--- src/rtl/sort_result_collector_if.sv ---
// Result-stream bundle between the sort stage, the collector and its reader.
// master: the collector side (consumes beats, presents frames).
interface sort_result_collector_if;
    logic        in_valid;
    logic [5:0]  in_result;
    logic        out_valid;
    logic        out_ready;
    logic [23:0] out_data;
    logic [7:0]  out_sum;
    logic [5:0]  out_max;
    logic [5:0]  out_min;

    modport master (
        input  in_valid, in_result, out_ready,
        output out_valid, out_data, out_sum, out_max, out_min
    );

    modport slave (
        output in_valid, in_result, out_ready,
        input  out_valid, out_data, out_sum, out_max, out_min
    );
endinterface

--- src/rtl/sort_result_collector.sv ---
// Collects 4-beat signed result frames, computes sum/max/min, buffers in a FIFO.
// Optional saturating truncation counter: define RC_ERR_CNT_EN.
module sort_result_collector #(
    parameter int DEPTH = 4
) (
    input  logic clk,
    input  logic rst_n,
    sort_result_collector_if.master bus,
    output logic err,
    output logic ovf
`ifdef RC_ERR_CNT_EN
    ,
    output logic [7:0] err_cnt
`endif
);
    localparam int AW = $clog2(DEPTH);
    localparam int CW = AW + 1;

    typedef enum logic {IDLE, COLLECT} state_t;

    state_t state, state_nx;
    logic [1:0] beat, beat_nx;
    logic push, trunc, pop, accept;

    logic signed [5:0] b0, b1, b2, b3;
    logic signed [7:0] sum;
    logic signed [5:0] mx01, mx23, mx, mn01, mn23, mn;
    logic [43:0] entry, head_e;

    logic [43:0]   mem [DEPTH];
    logic [AW-1:0] head, tail;
    logic [CW-1:0] count;

    always_ff @(posedge clk or negedge rst_n) begin
        if (!rst_n) begin
            state <= IDLE;
            beat  <= 2'd0;
        end else begin
            state <= state_nx;
            beat  <= beat_nx;
        end
    end

    always_comb begin
        state_nx = state;
        beat_nx  = beat;
        push     = 1'b0;
        trunc    = 1'b0;
        case (state)
            IDLE: begin
                if (bus.in_valid) begin
                    state_nx = COLLECT;
                    beat_nx  = 2'd1;
                end
            end
            COLLECT: begin
                if (!bus.in_valid) begin
                    trunc    = 1'b1;
                    state_nx = IDLE;
                    beat_nx  = 2'd0;
                end else if (beat == 2'd3) begin
                    push     = 1'b1;
                    state_nx = IDLE;
                    beat_nx  = 2'd0;
                end else begin
                    beat_nx = beat + 2'd1;
                end
            end
        endcase
    end

    // beat 3 is never registered: it feeds the push straight from the bus
    always_ff @(posedge clk or negedge rst_n) begin
        if (!rst_n) begin
            b0 <= '0;
            b1 <= '0;
            b2 <= '0;
        end else if (bus.in_valid) begin
            case (beat)
                2'd0:    b0 <= bus.in_result;
                2'd1:    b1 <= bus.in_result;
                2'd2:    b2 <= bus.in_result;
                default: ;
            endcase
        end
    end

    assign b3   = bus.in_result;
    assign sum  = 8'(b0) + 8'(b1) + 8'(b2) + 8'(b3);
    assign mx01 = (b0 > b1) ? b0 : b1;
    assign mx23 = (b2 > b3) ? b2 : b3;
    assign mx   = (mx01 > mx23) ? mx01 : mx23;
    assign mn01 = (b0 < b1) ? b0 : b1;
    assign mn23 = (b2 < b3) ? b2 : b3;
    assign mn   = (mn01 < mn23) ? mn01 : mn23;
    assign entry = {b0, b1, b2, b3, sum, mx, mn};

    assign pop    = (count != '0) && bus.out_ready;
    assign accept = push && ((count < CW'(DEPTH)) || pop);

    always_ff @(posedge clk or negedge rst_n) begin
        if (!rst_n) begin
            head  <= '0;
            tail  <= '0;
            count <= '0;
            err   <= 1'b0;
            ovf   <= 1'b0;
        end else begin
            err <= trunc;
            ovf <= push && !accept;
            if (pop)
                head <= head + AW'(1);
            if (accept)
                tail <= tail + AW'(1);
            if (accept && !pop)
                count <= count + CW'(1);
            else if (pop && !accept)
                count <= count - CW'(1);
        end
    end

    // storage needs no reset: the head is masked while the FIFO is empty
    always_ff @(posedge clk) begin
        if (accept)
            mem[tail] <= entry;
    end

    assign head_e        = (count != '0) ? mem[head] : '0;
    assign bus.out_valid = (count != '0);
    assign bus.out_data  = head_e[43:20];
    assign bus.out_sum   = head_e[19:12];
    assign bus.out_max   = head_e[11:6];
    assign bus.out_min   = head_e[5:0];

`ifdef RC_ERR_CNT_EN
    always_ff @(posedge clk or negedge rst_n) begin
        if (!rst_n)
            err_cnt <= 8'd0;
        else if (err && err_cnt != 8'hFF)
            err_cnt <= err_cnt + 8'd1;
    end
`endif
endmodule

--- src/flat_wrapper.sv ---
// flat-port wrapper written by rule: the top's interface ports become plain ports
module sort_result_collector_flat 
#(
    parameter int DEPTH = 4
)
  (clk, rst_n, err, ovf, bus_in_valid, bus_in_result, bus_out_ready, bus_out_valid, bus_out_data, bus_out_sum, bus_out_max, bus_out_min);
  sort_result_collector_if bus_i ();
  input  logic clk;
  input  logic rst_n;
  output logic err;
  output logic ovf;
  input wire logic [$bits(bus_i.in_valid)-1:0] bus_in_valid;
  input wire logic [$bits(bus_i.in_result)-1:0] bus_in_result;
  input wire logic [$bits(bus_i.out_ready)-1:0] bus_out_ready;
  output wire logic [$bits(bus_i.out_valid)-1:0] bus_out_valid;
  output wire logic [$bits(bus_i.out_data)-1:0] bus_out_data;
  output wire logic [$bits(bus_i.out_sum)-1:0] bus_out_sum;
  output wire logic [$bits(bus_i.out_max)-1:0] bus_out_max;
  output wire logic [$bits(bus_i.out_min)-1:0] bus_out_min;
  assign bus_i.in_valid = bus_in_valid;
  assign bus_i.in_result = bus_in_result;
  assign bus_i.out_ready = bus_out_ready;
  assign bus_out_valid = bus_i.out_valid;
  assign bus_out_data = bus_i.out_data;
  assign bus_out_sum = bus_i.out_sum;
  assign bus_out_max = bus_i.out_max;
  assign bus_out_min = bus_i.out_min;
  sort_result_collector #(.DEPTH(DEPTH)) u_core (.clk(clk), .rst_n(rst_n), .bus(bus_i), .err(err), .ovf(ovf));
endmodule
--- config.mk ---
export PLATFORM = asap7
export DESIGN_NAME = sort_result_collector_flat
export DESIGN_NICKNAME = d
export VERILOG_FILES = /design/src/rtl/sort_result_collector_if.sv /design/src/rtl/sort_result_collector.sv /design/src/flat_wrapper.sv
export SDC_FILE = /design/constraint.sdc
export NUM_CORES = 1
export LEC_CHECK = 0
export ABC_AREA = 1
export ABC_CLOCK_PERIOD_IN_PS = 1020
export BUFFER_PORTS_ARGS = -buffer_cell BUFx2_ASAP7_75t_R
export CAP_MARGIN = 10
export CORE_AREA = 1 1 20.2 20.4
export CORNER = TC
export DETAILED_ROUTE_END_ITERATION = 12
export DIE_AREA = 0 0 21.2 21.4
export HOLD_SLACK_MARGIN = 6.0
export PLACE_DENSITY = 0.71
export RECOVER_POWER = 50
export SKIP_LAST_GASP = 1
export SLEW_MARGIN = 20
export SYNTH_ARGS = -nofsm -noshare
export SYNTH_HDL_FRONTEND = slang
export SYNTH_SLANG_ARGS = --single-unit
--- constraint.sdc ---
# times in ps, capacitances in fF
create_clock -name clk -period 1020 [get_ports clk]
set_input_delay 153 -clock clk [delete_from_list [all_inputs] [get_ports clk]]
set_output_delay 153 -clock clk [all_outputs]
set_load 10 [all_outputs]
# After elaboration in Yosys (flattened, before gate mapping)
# Memory sizes are Yosys's and may differ from the RTL's.
# Cells that the tools add are included.
# Widths: inputs -> output; s select.
# word_totals
mem_count	1
inputBits	10
reg_bits	30
elab_cells	69
out_inout_bits	47
ram_bits	176
# mem_list
memory	words	width	rd	rd_clocked_by_memory_dff	write_ports	line	text
u_core.mem	4	44	1	0	1	sort_result_collector.sv:30	logic [43:0] mem [DEPTH];
# op_classes
eq_ne	4
n_reduce_logical	14
magnitude_cmp	7
n_mux	24
bitwise	1
add_sub_neg	8
# ops
operator	count
$mux 44	1
$mux 6	6
$gt 6x6->1	3
$lt 6x6->1	3
$mux 1	10
$add 7x6->8	1
$add 8x6->8	1
$add 6x6->7	1
$add 2x1->2 const B	3
$mux 2	3
$mux 3	2
$reduce_and 2->1	3
$logic_and 1x1->1	5
$eq 2x2->1 const B	2
$pmux 2 s2	1
$add 3x1->3 const B	1
$lt 3x3->1 const B	1
$reduce_bool 3->1	1
$sub 3x1->3 const B	1
$eq 2x1->1 const B	1
$logic_not 1->1	2
$logic_not 2->1	1
$ne 2x2->1 const B	1
$pmux 1 s2	1
other kinds (3)	3

# Depth between registers and ports, before layout
# Gate-level depths: netlist (run 1).
# logic_depth
depth_word	9
ltp_mapped	19
depth_no_buf	17

# Worst setup path after synthesis (run 1)
# OpenSTA, ideal clock, no wires.
# synth_timing
kind	input to register
start	input bus_in_result[4]
end	memory u_core.mem[0][18]
t_arrival_ps	541.8
path_slack_ps	458.0
path_stages	9
n_path_buf	1
cell_sequence	BUFx6f INVx1 FAx1 FAx1 OA22x2 AOI22x1 FAx1 FAx1 AO21x1
# synth_between
elab_chain_cells	1
# synth_rtl
element	line	text
start, declared	flat_wrapper.sv:13	input wire logic [$bits(bus_i.in_result)-1:0] bus_in_result;
$add 8x6->8	sort_result_collector.sv:89	assign sum = 8'(b0) + 8'(b1) + 8'(b2) + 8'(b3);
via u_core.sum[6]	sort_result_collector.sv:26	logic signed [7:0] sum;
end, declared	sort_result_collector.sv:30	
# The timed path passes the listed nets, and every way through them passes these cells.

# Worst setup path in the final report (run 1)
# layout_timing
start	register u_core.head[0]
end	output bus_out_data[17]
# layout_between
elab_chain_cells	2
# layout_rtl
element	line	text
start, declared	sort_result_collector.sv:31	logic [AW-1:0] head, tail;
start signal, assigned	sort_result_collector.sv:112	head <= head + AW'(1);
$mem_v2 4x44	-	
$mux 44	sort_result_collector.sv:128	assign head_e = (count != '0) ? mem[head] : '0;
end, declared	flat_wrapper.sv:16	output wire logic [$bits(bus_i.out_data)-1:0] bus_out_data;
# Every way passes these cells.

==> results of run 1 <==
[cell families (layout without fill, tap and decap cells)]
| group | Yosys count | after routing | synth area share |
|---|---|---|---|
| AO/OA/AOI/OAI | 480 | 480 | 0.2849 |
| XOR/XNOR | 23 | 23 | 0.02257 |
| adder cells (fa/ha/maj) | 15 | 15 | 0.01873 |
| buffers and inverters | 187 | 203 | 0.07670 |
| flip-flops | 206 | 206 | 0.3835 |
| other | 1 | 30 | 0.0002676 |
| AND/OR/NAND/NOR | 381 | 381 | 0.2133 |
[area by class of cell]
| type | instances | area share |
|---|---|---|
| inverters | 96 | 0.02625 |
| clock buffers | 43 | 0.03492 |
| flip-flops and latches | 206 | 0.3653 |
| tie cells | 30 | 0.007647 |
| multi-input cells | 899 | 0.5139 |
| repair buffers | 64 | 0.02778 |
| well taps | 142 | 0.02413 |
[state kept, by name, summed over array words and instances, names as in the netlist]
register / count
u_core.state: 1
u_core.b1: 6
u_core.head: 2
u_core.ovf: 1
u_core.b2: 6
u_core.count: 3
u_core.b0: 6
u_core.err: 1
u_core.tail: 2
u_core.beat: 2
u_core.mem: 176
[layer usage]
| metal | GRT usage | vias to the layer above | routed length (µm) |
|---|---|---|---|
| M1 | - | 4214 | - |
| M2 | 0.2102 | 5996 | 1300 |
| M3 | 0.1702 | 503 | 1500 |
| M4 | 0.01641 | 64 | 293 |
| M5 | 0.01269 | 0 | 72 |
| M6 | 0 | 0 | 0 |
| M7 | 0 | - | 0 |
[metrics by stage]
| step | std cells | hold WS, ps |
|---|---|---|
| floorplan | 1322 | 50.41 |
| global placement | 1437 | 51.61 |
| detailed placement | 1437 | 52.11 |
| CTS | 1480 | 52.22 |
| global route | 1480 | 53.06 |
| finish | 1480 | 51.83 |
[synthesized netlist by cell type, drive strengths merged]
cell         n
AND3         9
OR3          3
XNOR2        5
NOR3         1
AND2        60
OA22         1
INV         96
OA211        1
BUF         91
OAI21       32
AOI21      113
XOR2        18
FA          15
NAND2       95
OR2          1
AO21       324
NOR2       199
AOI22        3
OA21         6
DFFASRHQN   30
TIEHI        1
NAND3       13
DFFHQN     176
[critical path, delay by kind of cell (launching register included)]
kind | cells | cell delay, ps
buffers and inverters | 3 | 334
DFF | 1 | 54
AOI/OAI and AO/OA | 3 | 97
[how the worst min path moves through the flow]
stage	from	endpoint	slack, ps
global route	u_core.mem[2][11]	u_core.mem[2][11]	53
CTS	u_core.mem[3][16]	u_core.mem[3][16]	52
global placement	u_core.mem[1][16]	u_core.mem[1][16]	52
floorplan	u_core.mem[1][16]	u_core.mem[1][16]	50
finish	u_core.mem[3][16]	u_core.mem[3][16]	52
detailed placement	u_core.mem[3][16]	u_core.mem[3][16]	52
==> impl_metrics.ini, run 1 <==
[critical_path]
cp-endpoint = bus_out_data[17]
path_class = flop to output pin
worst-r2r-setup-slack_ps = 413
cp_slowest_cell = INVx1
cp_slowest_stage_delay_ps = 194
critPathCaptureType = output pin
critical_path.cell_chain = BUFx2, INVx1, AO21x1, AO21x1, AOI21x1, BUFx2
reg2reg_depth = 9
startpoint = u_core.head[0]
r2r_end = u_core.mem[2][19]
crit_fanout = 46
critPathLaunchType = flop
r2r_start = u_core.beat[1]
critPathArrivalTime_ps = 608
cp.required_ps = 867

[floorplan]
core_um2 = 367.5
io_pins = 57
initial_core_util = 0.4448
fp.dieArea_um2 = 453.7
dieWidth_um = 21.20
row_count = 71
die_h_um = 21.40

[timing]
setup_viol = 0
slew_viol_final = 325
skew_ps = 6.985
post-route-period-util = 0.7459
rsz0062_at_grt = no
setup_slack_ps = 259.2
max_slew_margin = -0.2398
finalHoldViolations = 0
fmax_mhz = 1314
min_period_ps = 760.8
fin_setup_tns_ps = 0
worstMarginPinSlew_ps = 396.7

[finish]
diodes = 0
fin_area_um2 = 171.6
final_nets = 1347
area_growth_pct = 4.977
layout_commonest_cell = AO21x1
fillerInstances = 1900
multiInputGateArea_um2 = 88.19
register_area_um2 = 62.69
final_cell_mix = 324 x AO21x1, 198 x NOR2x1, 176 x DFFHQNx1
drive_gt1_frac = 0.1637
postLayoutCoreUtil = 0.4670

[flow_run]
cap_violations = 0

[place]
dp_hpwl_um = 2014
pre_cts_ws_ps = 397.4
port_buffers = 56
place_area_um2 = 166.0
globalplace.congestion = 0.5666

[drt]
drcViolationCount = 0
avgViaCountPerCell = 7.282
drt-pass1-iter-count = 5
drt_first_iter_violations = 250
final_antenna_net_count = 0
via_count = 10780
wl_per_cell_um = 2.140
wl_um = 3167

[clock_tree]
cts_sinks = 206
cts_max_level = 1
cts_tree = done
numCtsBuffers = 25
cts_resized = 0
clkLatencyLatePin_ps = 96
postCtsSetupBuffers = 0
clock-root-buffer = BUFx4
holdBufCountCts = 0
clockBufferDepth = 3
clkTransAtPathRegs_ps = 16

[yosys]
syn_area_um2 = 163.5
syn_area_per_cell_um2 = 0.1264
synth_top_area_frac = 0.3139
ys_warn_count = 1
synth_cells = 1293
synth_area_leader_cell = DFFHQNx1
ys_ff_latch = 206
yosysSeqAreaShare = 0.3835
ys_top_cells_by_area = DFFHQNx1 31%, AO21x1 17%, NOR2x1 11%
synth.distinct_cells = 31

[global_routing]
grt_pass1_vias = 9877
grtUsageTotal = 0.08446
overflow = 0
grt_max_degree = 90
grt_pass1_wl_um = 5056

[status]
status = complete, but fails checks
violations = slew limit

[hold_path]
min_path_cells = 1
hp-class = flop to flop
Power of run 1 is left out: the tool's default activity adds up to more than one toggle a clock period on the data nets, which glitch-free logic cannot reach.
==> run 2: changes to the inputs <==
--- a/config.mk
+++ b/config.mk
@@ -6,7 +6,7 @@
 export NUM_CORES = 1
 export LEC_CHECK = 0
 export ABC_AREA = 1
-export ABC_CLOCK_PERIOD_IN_PS = 1020
+export ABC_CLOCK_PERIOD_IN_PS = 710
 export BUFFER_PORTS_ARGS = -buffer_cell BUFx2_ASAP7_75t_R
 export CAP_MARGIN = 10
 export CORE_AREA = 1 1 20.2 20.4
==> constraint.sdc (replaced) <==
# times in ps, capacitances in fF
create_clock -name clk -period 710 [get_ports clk]
set_input_delay 106.5 -clock clk [delete_from_list [all_inputs] [get_ports clk]]
set_output_delay 106.5 -clock clk [all_outputs]
set_load 10 [all_outputs]
==> run 2 against run 1 <==
The flow still finishes with violations (slew limit). Register-to-register slack got worse by 280 ps. Utilization about the same. Clock-buffer cell count decreased by 2. First-iteration DRC count decreased by 16%. Sequential share of layout area about the same. Global-route usage increased by 0.082 points. Hold slack got worse by 24 ps. Die area unchanged. Clock skew increased by 0.64 ps. Flip-flop and latch count unchanged. Critical path depth decreased by 1. Final area about the same.
==> impl_metrics.ini, run 2 (synthesized netlist as in run 1, its figures left out) <==
[status]
status = complete, but fails checks
violations = slew limit

[critical_path]
reg2reg_depth = 10
critPathCaptureType = output pin
critPathLaunchType = flop
crit_cells = 5
cpLargestDelayFamily = buffers and inverters
cp_slowest_stage_delay_ps = 173
path_class = flop to output pin
cp.required_ps = 604
critPathArrivalTime_ps = 478
crit_fanout = 46
worst_path_most_repeated_cell = AO21x1
cp_slowest_cell = INVx1
path_buf_inv = 2
critical_path.cell_chain = INVx1, AO21x1, AO21x1, AOI21x1, BUFx2

[timing]
slew_viol_final = 275
fmax_mhz = 1711
min_period_ps = 584.6
skew_ps = 7.622
setup_viol = 0
fin_setup_tns_ps = 0
finalHoldViolations = 0
worstMarginPinSlew_ps = 405.3
post-route-period-util = 0.8234
max_slew_margin = -0.2664
rsz0062_at_grt = no

[drt]
drt_first_iter_violations = 210
final_antenna_net_count = 0
drcViolationCount = 0
via_count = 10670
wl_um = 3211
avgViaCountPerCell = 7.210
drt-pass1-iter-count = 4
wl_per_cell_um = 2.170

[place]
globalplace.congestion = 0.5621
dp_hpwl_um = 2052
port_buffers = 56

[finish]
area_growth_pct = 4.941
largest-register = u_core.mem
postLayoutCoreUtil = 0.4668
drive_gt1_frac = 0.1637
layout_commonest_cell = AO21x1
diodes = 0
final_nets = 1347
final_cell_mix = 324 x AO21x1, 198 x NOR2x1, 176 x DFFHQNx1
largest_reg_flops = 176

[clock_tree]
cts_resized = 0
postCtsSetupBuffers = 0
cts_max_level = 1
clock-root-buffer = BUFx4
holdBufCountCts = 0
clkLatencyLatePin_ps = 98
numCtsBuffers = 24
clockBufferDepth = 3
cts_tree = done
clkTransAtPathRegs_ps = 16
cts_sinks = 206

[global_routing]
grt_pass1_vias = 9802
grt_max_degree = 89
grtUsageTotal = 0.08529
grt_pass1_wl_um = 5063
overflow = 0

[floorplan]
die_h_um = 21.40
initial_core_util = 0.4448
dieWidth_um = 21.20
fp.dieArea_um2 = 453.7
io_pins = 57
core_um2 = 367.5
row_count = 71

[hold_path]
min_path_cells = 2
hp-class = input port to flop

[flow_run]
cap_violations = 0
==> run 2: final timing paths <==
path / startpoint / slack [ps] / to
worst max-delay path: u_core.head[0] / 125 / bus_out_data[23]
worst min-delay path: bus_in_valid / 28 / u_core.err
worst max register to register: u_core.b2[2] / 134 / u_core.mem[3][18]
worst min register to register: u_core.mem[2][16] / 52 / u_core.mem[2][16]
max in group asynchronous: rst_n / 645 / u_core.b2[5]
min in group asynchronous: rst_n / 30 / u_core.err
==> run 2: stage by stage <==
stage	hold slack (ps)	setup slack [ps]	instance area (µm²)	instances
4_1_cts	24.13	128.1	171.8	1480
6_report	28.19	125.4	171.5	1480
3_5_place_dp	52.29	126.5	166.0	1438
5_1_grt	23.01	104.3	171.5	1480
2_1_floorplan	50.41	193.4	164.7	1322
3_3_place_gp	51.62	140.5	166.0	1438
==> run 2: cell type report <==
type / instances / area, µm²
Tap cell: 142 / 4.141
Clock inverter: 1 / 0.07290
Tie cell: 30 / 1.312
Fill cell: 1826 / 195.9
Inverter: 96 / 4.505
Clock buffer: 41 / 5.701
Timing Repair Buffer: 65 / 4.928
Sequential cell: 206 / 62.69
Multi-Input combinational cell: 899 / 88.19
==> run 2: metal layers <==
layer	GRT usage	share of wire	vias to the layer above	wire length, µm
M4	0.02006	0.087	67	279
M1	-	-	4217	-
M3	0.1721	0.48	495	1526
M7	0	0	-	0
M5	0.01198	0.017	0	56
M2	0.2096	0.42	5892	1348
M6	0	0	0	0
==> run 2: worst register-to-register path: cells and delay by family (launching register included) <==
| family | cells | stage delay, ps |
|---|---|---|
| buf+inv | 2 | 70 |
| flops | 1 | 82 |
| fa+ha+maj | 5 | 339 |
| compound gates | 3 | 75 |
Power of run 2 is left out for the same reason.
==> run 3: changes to the inputs <==
--- a/config.mk
+++ b/config.mk
@@ -6,7 +6,7 @@
 export NUM_CORES = 1
 export LEC_CHECK = 0
 export ABC_AREA = 1
-export ABC_CLOCK_PERIOD_IN_PS = 710
+export ABC_CLOCK_PERIOD_IN_PS = 480
 export BUFFER_PORTS_ARGS = -buffer_cell BUFx2_ASAP7_75t_R
 export CAP_MARGIN = 10
 export CORE_AREA = 1 1 20.2 20.4
@@ -14,7 +14,7 @@
 export DETAILED_ROUTE_END_ITERATION = 12
 export DIE_AREA = 0 0 21.2 21.4
 export HOLD_SLACK_MARGIN = 6.0
-export PLACE_DENSITY = 0.71
+export PLACE_DENSITY = 0.73
 export RECOVER_POWER = 50
 export SKIP_LAST_GASP = 1
 export SLEW_MARGIN = 20
==> constraint.sdc (replaced) <==
# times in ps, capacitances in fF
create_clock -name clk -period 480 [get_ports clk]
set_input_delay 72 -clock clk [delete_from_list [all_inputs] [get_ports clk]]
set_output_delay 72 -clock clk [all_outputs]
set_load 10 [all_outputs]
==> run 3 against run 2 <==
The flow now finishes without violations. Clock-buffer cell count rose by 3. Clock skew rose by 1.5 ps. Via count rose by 1.3%. Worst setup slack got worse by 120 ps. Sequential share of layout area fell by 1.1 points. Largest cell class unchanged.
==> impl_metrics.ini, run 3 (synthesized netlist as in run 1, its figures left out) <==
[status]
status = complete, no violations

[timing]
min_period_ps = 476.6
max_slew_margin = 0.1943
fmax_mhz = 2098
skew_ps = 9.087
worstMarginPinSlew_ps = 257.8
rsz0062_at_grt = yes
post-route-period-util = 0.9930
finalHoldViolations = 0
slew_viol_final = 0
setup_viol = 0

[finish]
drive_gt1_frac = 0.2007
layout_commonest_cell = AO21x1
final_nets = 1401
largest-register = u_core.mem
diodes = 0
largest_reg_flops = 176
fin_area_um2 = 177.0
fillerInstances = 1800
final_cell_mix = 324 x AO21x1, 198 x NOR2x1, 176 x DFFHQNx1
area_growth_pct = 8.268

[critical_path]
cp.required_ps = 561
crit_fanout = 4
path_class = flop to flop
reg2reg_depth = 14
critPathArrivalTime_ps = 558
critPathLaunchType = flop
critPathCaptureType = flop
worst-r2r-setup-slack_ps = 3

[drt]
drcViolationCount = 0
wl_per_cell_um = 2.075
wl_um = 3190
avgViaCountPerCell = 7.033
via_count = 10810
drt-pass1-iter-count = 4
final_antenna_net_count = 0
drt_first_iter_violations = 216

[flow_run]
cap_violations = 0

[floorplan]
fp.dieArea_um2 = 453.7
io_pins = 57
initial_core_util = 0.4448
row_count = 71
core_um2 = 367.5
dieWidth_um = 21.20
die_h_um = 21.40

[clock_tree]
cts_max_level = 1
cts_tree = done
clockBufferDepth = 3
cts_sinks = 206
numCtsBuffers = 25
clock-root-buffer = BUFx4
clkLatencyLatePin_ps = 99
clkTransAtPathRegs_ps = 16

[global_routing]
grt_pass1_wl_um = 5083
grt_pass1_vias = 10140
grt_max_degree = 90
grtUsageTotal = 0.08477
overflow = 0

[place]
place_area_um2 = 169.9
dp_hpwl_um = 2180
port_buffers = 56
globalplace.congestion = 0.5882

[hold_path]
hp-class = input port to async pin
run 3: routing by layer:
metal / wire [µm] / share of wire / vias to the layer above / GRT usage
M7: 0 / 0 / - / 0
M6: 0 / 0 / 0 / 0
M5: 49 / 0.015 / 0 / 0.009474
M4: 280 / 0.088 / 62 / 0.01666
M3: 1549 / 0.49 / 528 / 0.1734
M2: 1309 / 0.41 / 5894 / 0.2105
M1: - / - / 4326 / -
run 3: area by class of cell:
cell class | count | area, µm² | share of cell area
tie | 30 | 1.312 | 0.007414
tap | 142 | 4.141 | 0.02340
inverter | 96 | 4.564 | 0.02578
clock inverter | 2 | 0.1750 | 0.0009885
clock buffer | 44 | 6.124 | 0.03460
sequential | 206 | 62.69 | 0.3542
multi-input combinational | 899 | 88.19 | 0.4983
timing repair buffer | 118 | 9.783 | 0.05528
run 3: worst paths after layout:
path | from | endpoint
setup / recovery | u_core.b1[1] | u_core.mem[2][18]
hold / removal | rst_n | u_core.count[2]
setup reg to reg | u_core.b1[1] | u_core.mem[2][18]
hold reg to reg | u_core.mem[1][16] | u_core.mem[1][16]
max in group asynchronous | rst_n | u_core.b1[4]
min in group clk | bus_in_result[5] | u_core.mem[3][25]
run 3: stage by stage:
stage          hold slack (ps)  TNS [ps]  setup WS (ps)    util  std cells
4_1_cts                  7.301         0         0.5616  0.4809       1533
3_5_place_dp             52.11    -225.2         -32.97  0.4624       1481
6_report                 8.708         0          3.371  0.4816       1537
5_1_grt                  7.156    -163.3         -18.31  0.4816       1537
3_3_place_gp             51.83    -125.1         -20.90  0.4624       1481
2_1_floorplan            50.41    -189.9         -25.60       -       1322
run 3: timing repair:
item	4_1_cts	5_1_grt
resized for setup	0	1
hold buffers	3	1
setup endpoints to repair	12	23
setup buffers	3	3
pin swaps	1	7
hold endpoints to repair	34	1
run 3: critical path, stage by stage (launching register included):
cell         delay (ps)
DFFASRHQNx1          63
INVx2                14
FAx1                 56
INVx1                21
FAx1                 41
INVx1                16
AND2x2               26
FAx1                 28
INVx1                22
OAI21x1              17
AOI22x1              16
FAx1                 37
FAx1                 57
BUFx3                27
AO21x1               18
Power of run 3 is left out for the same reason.
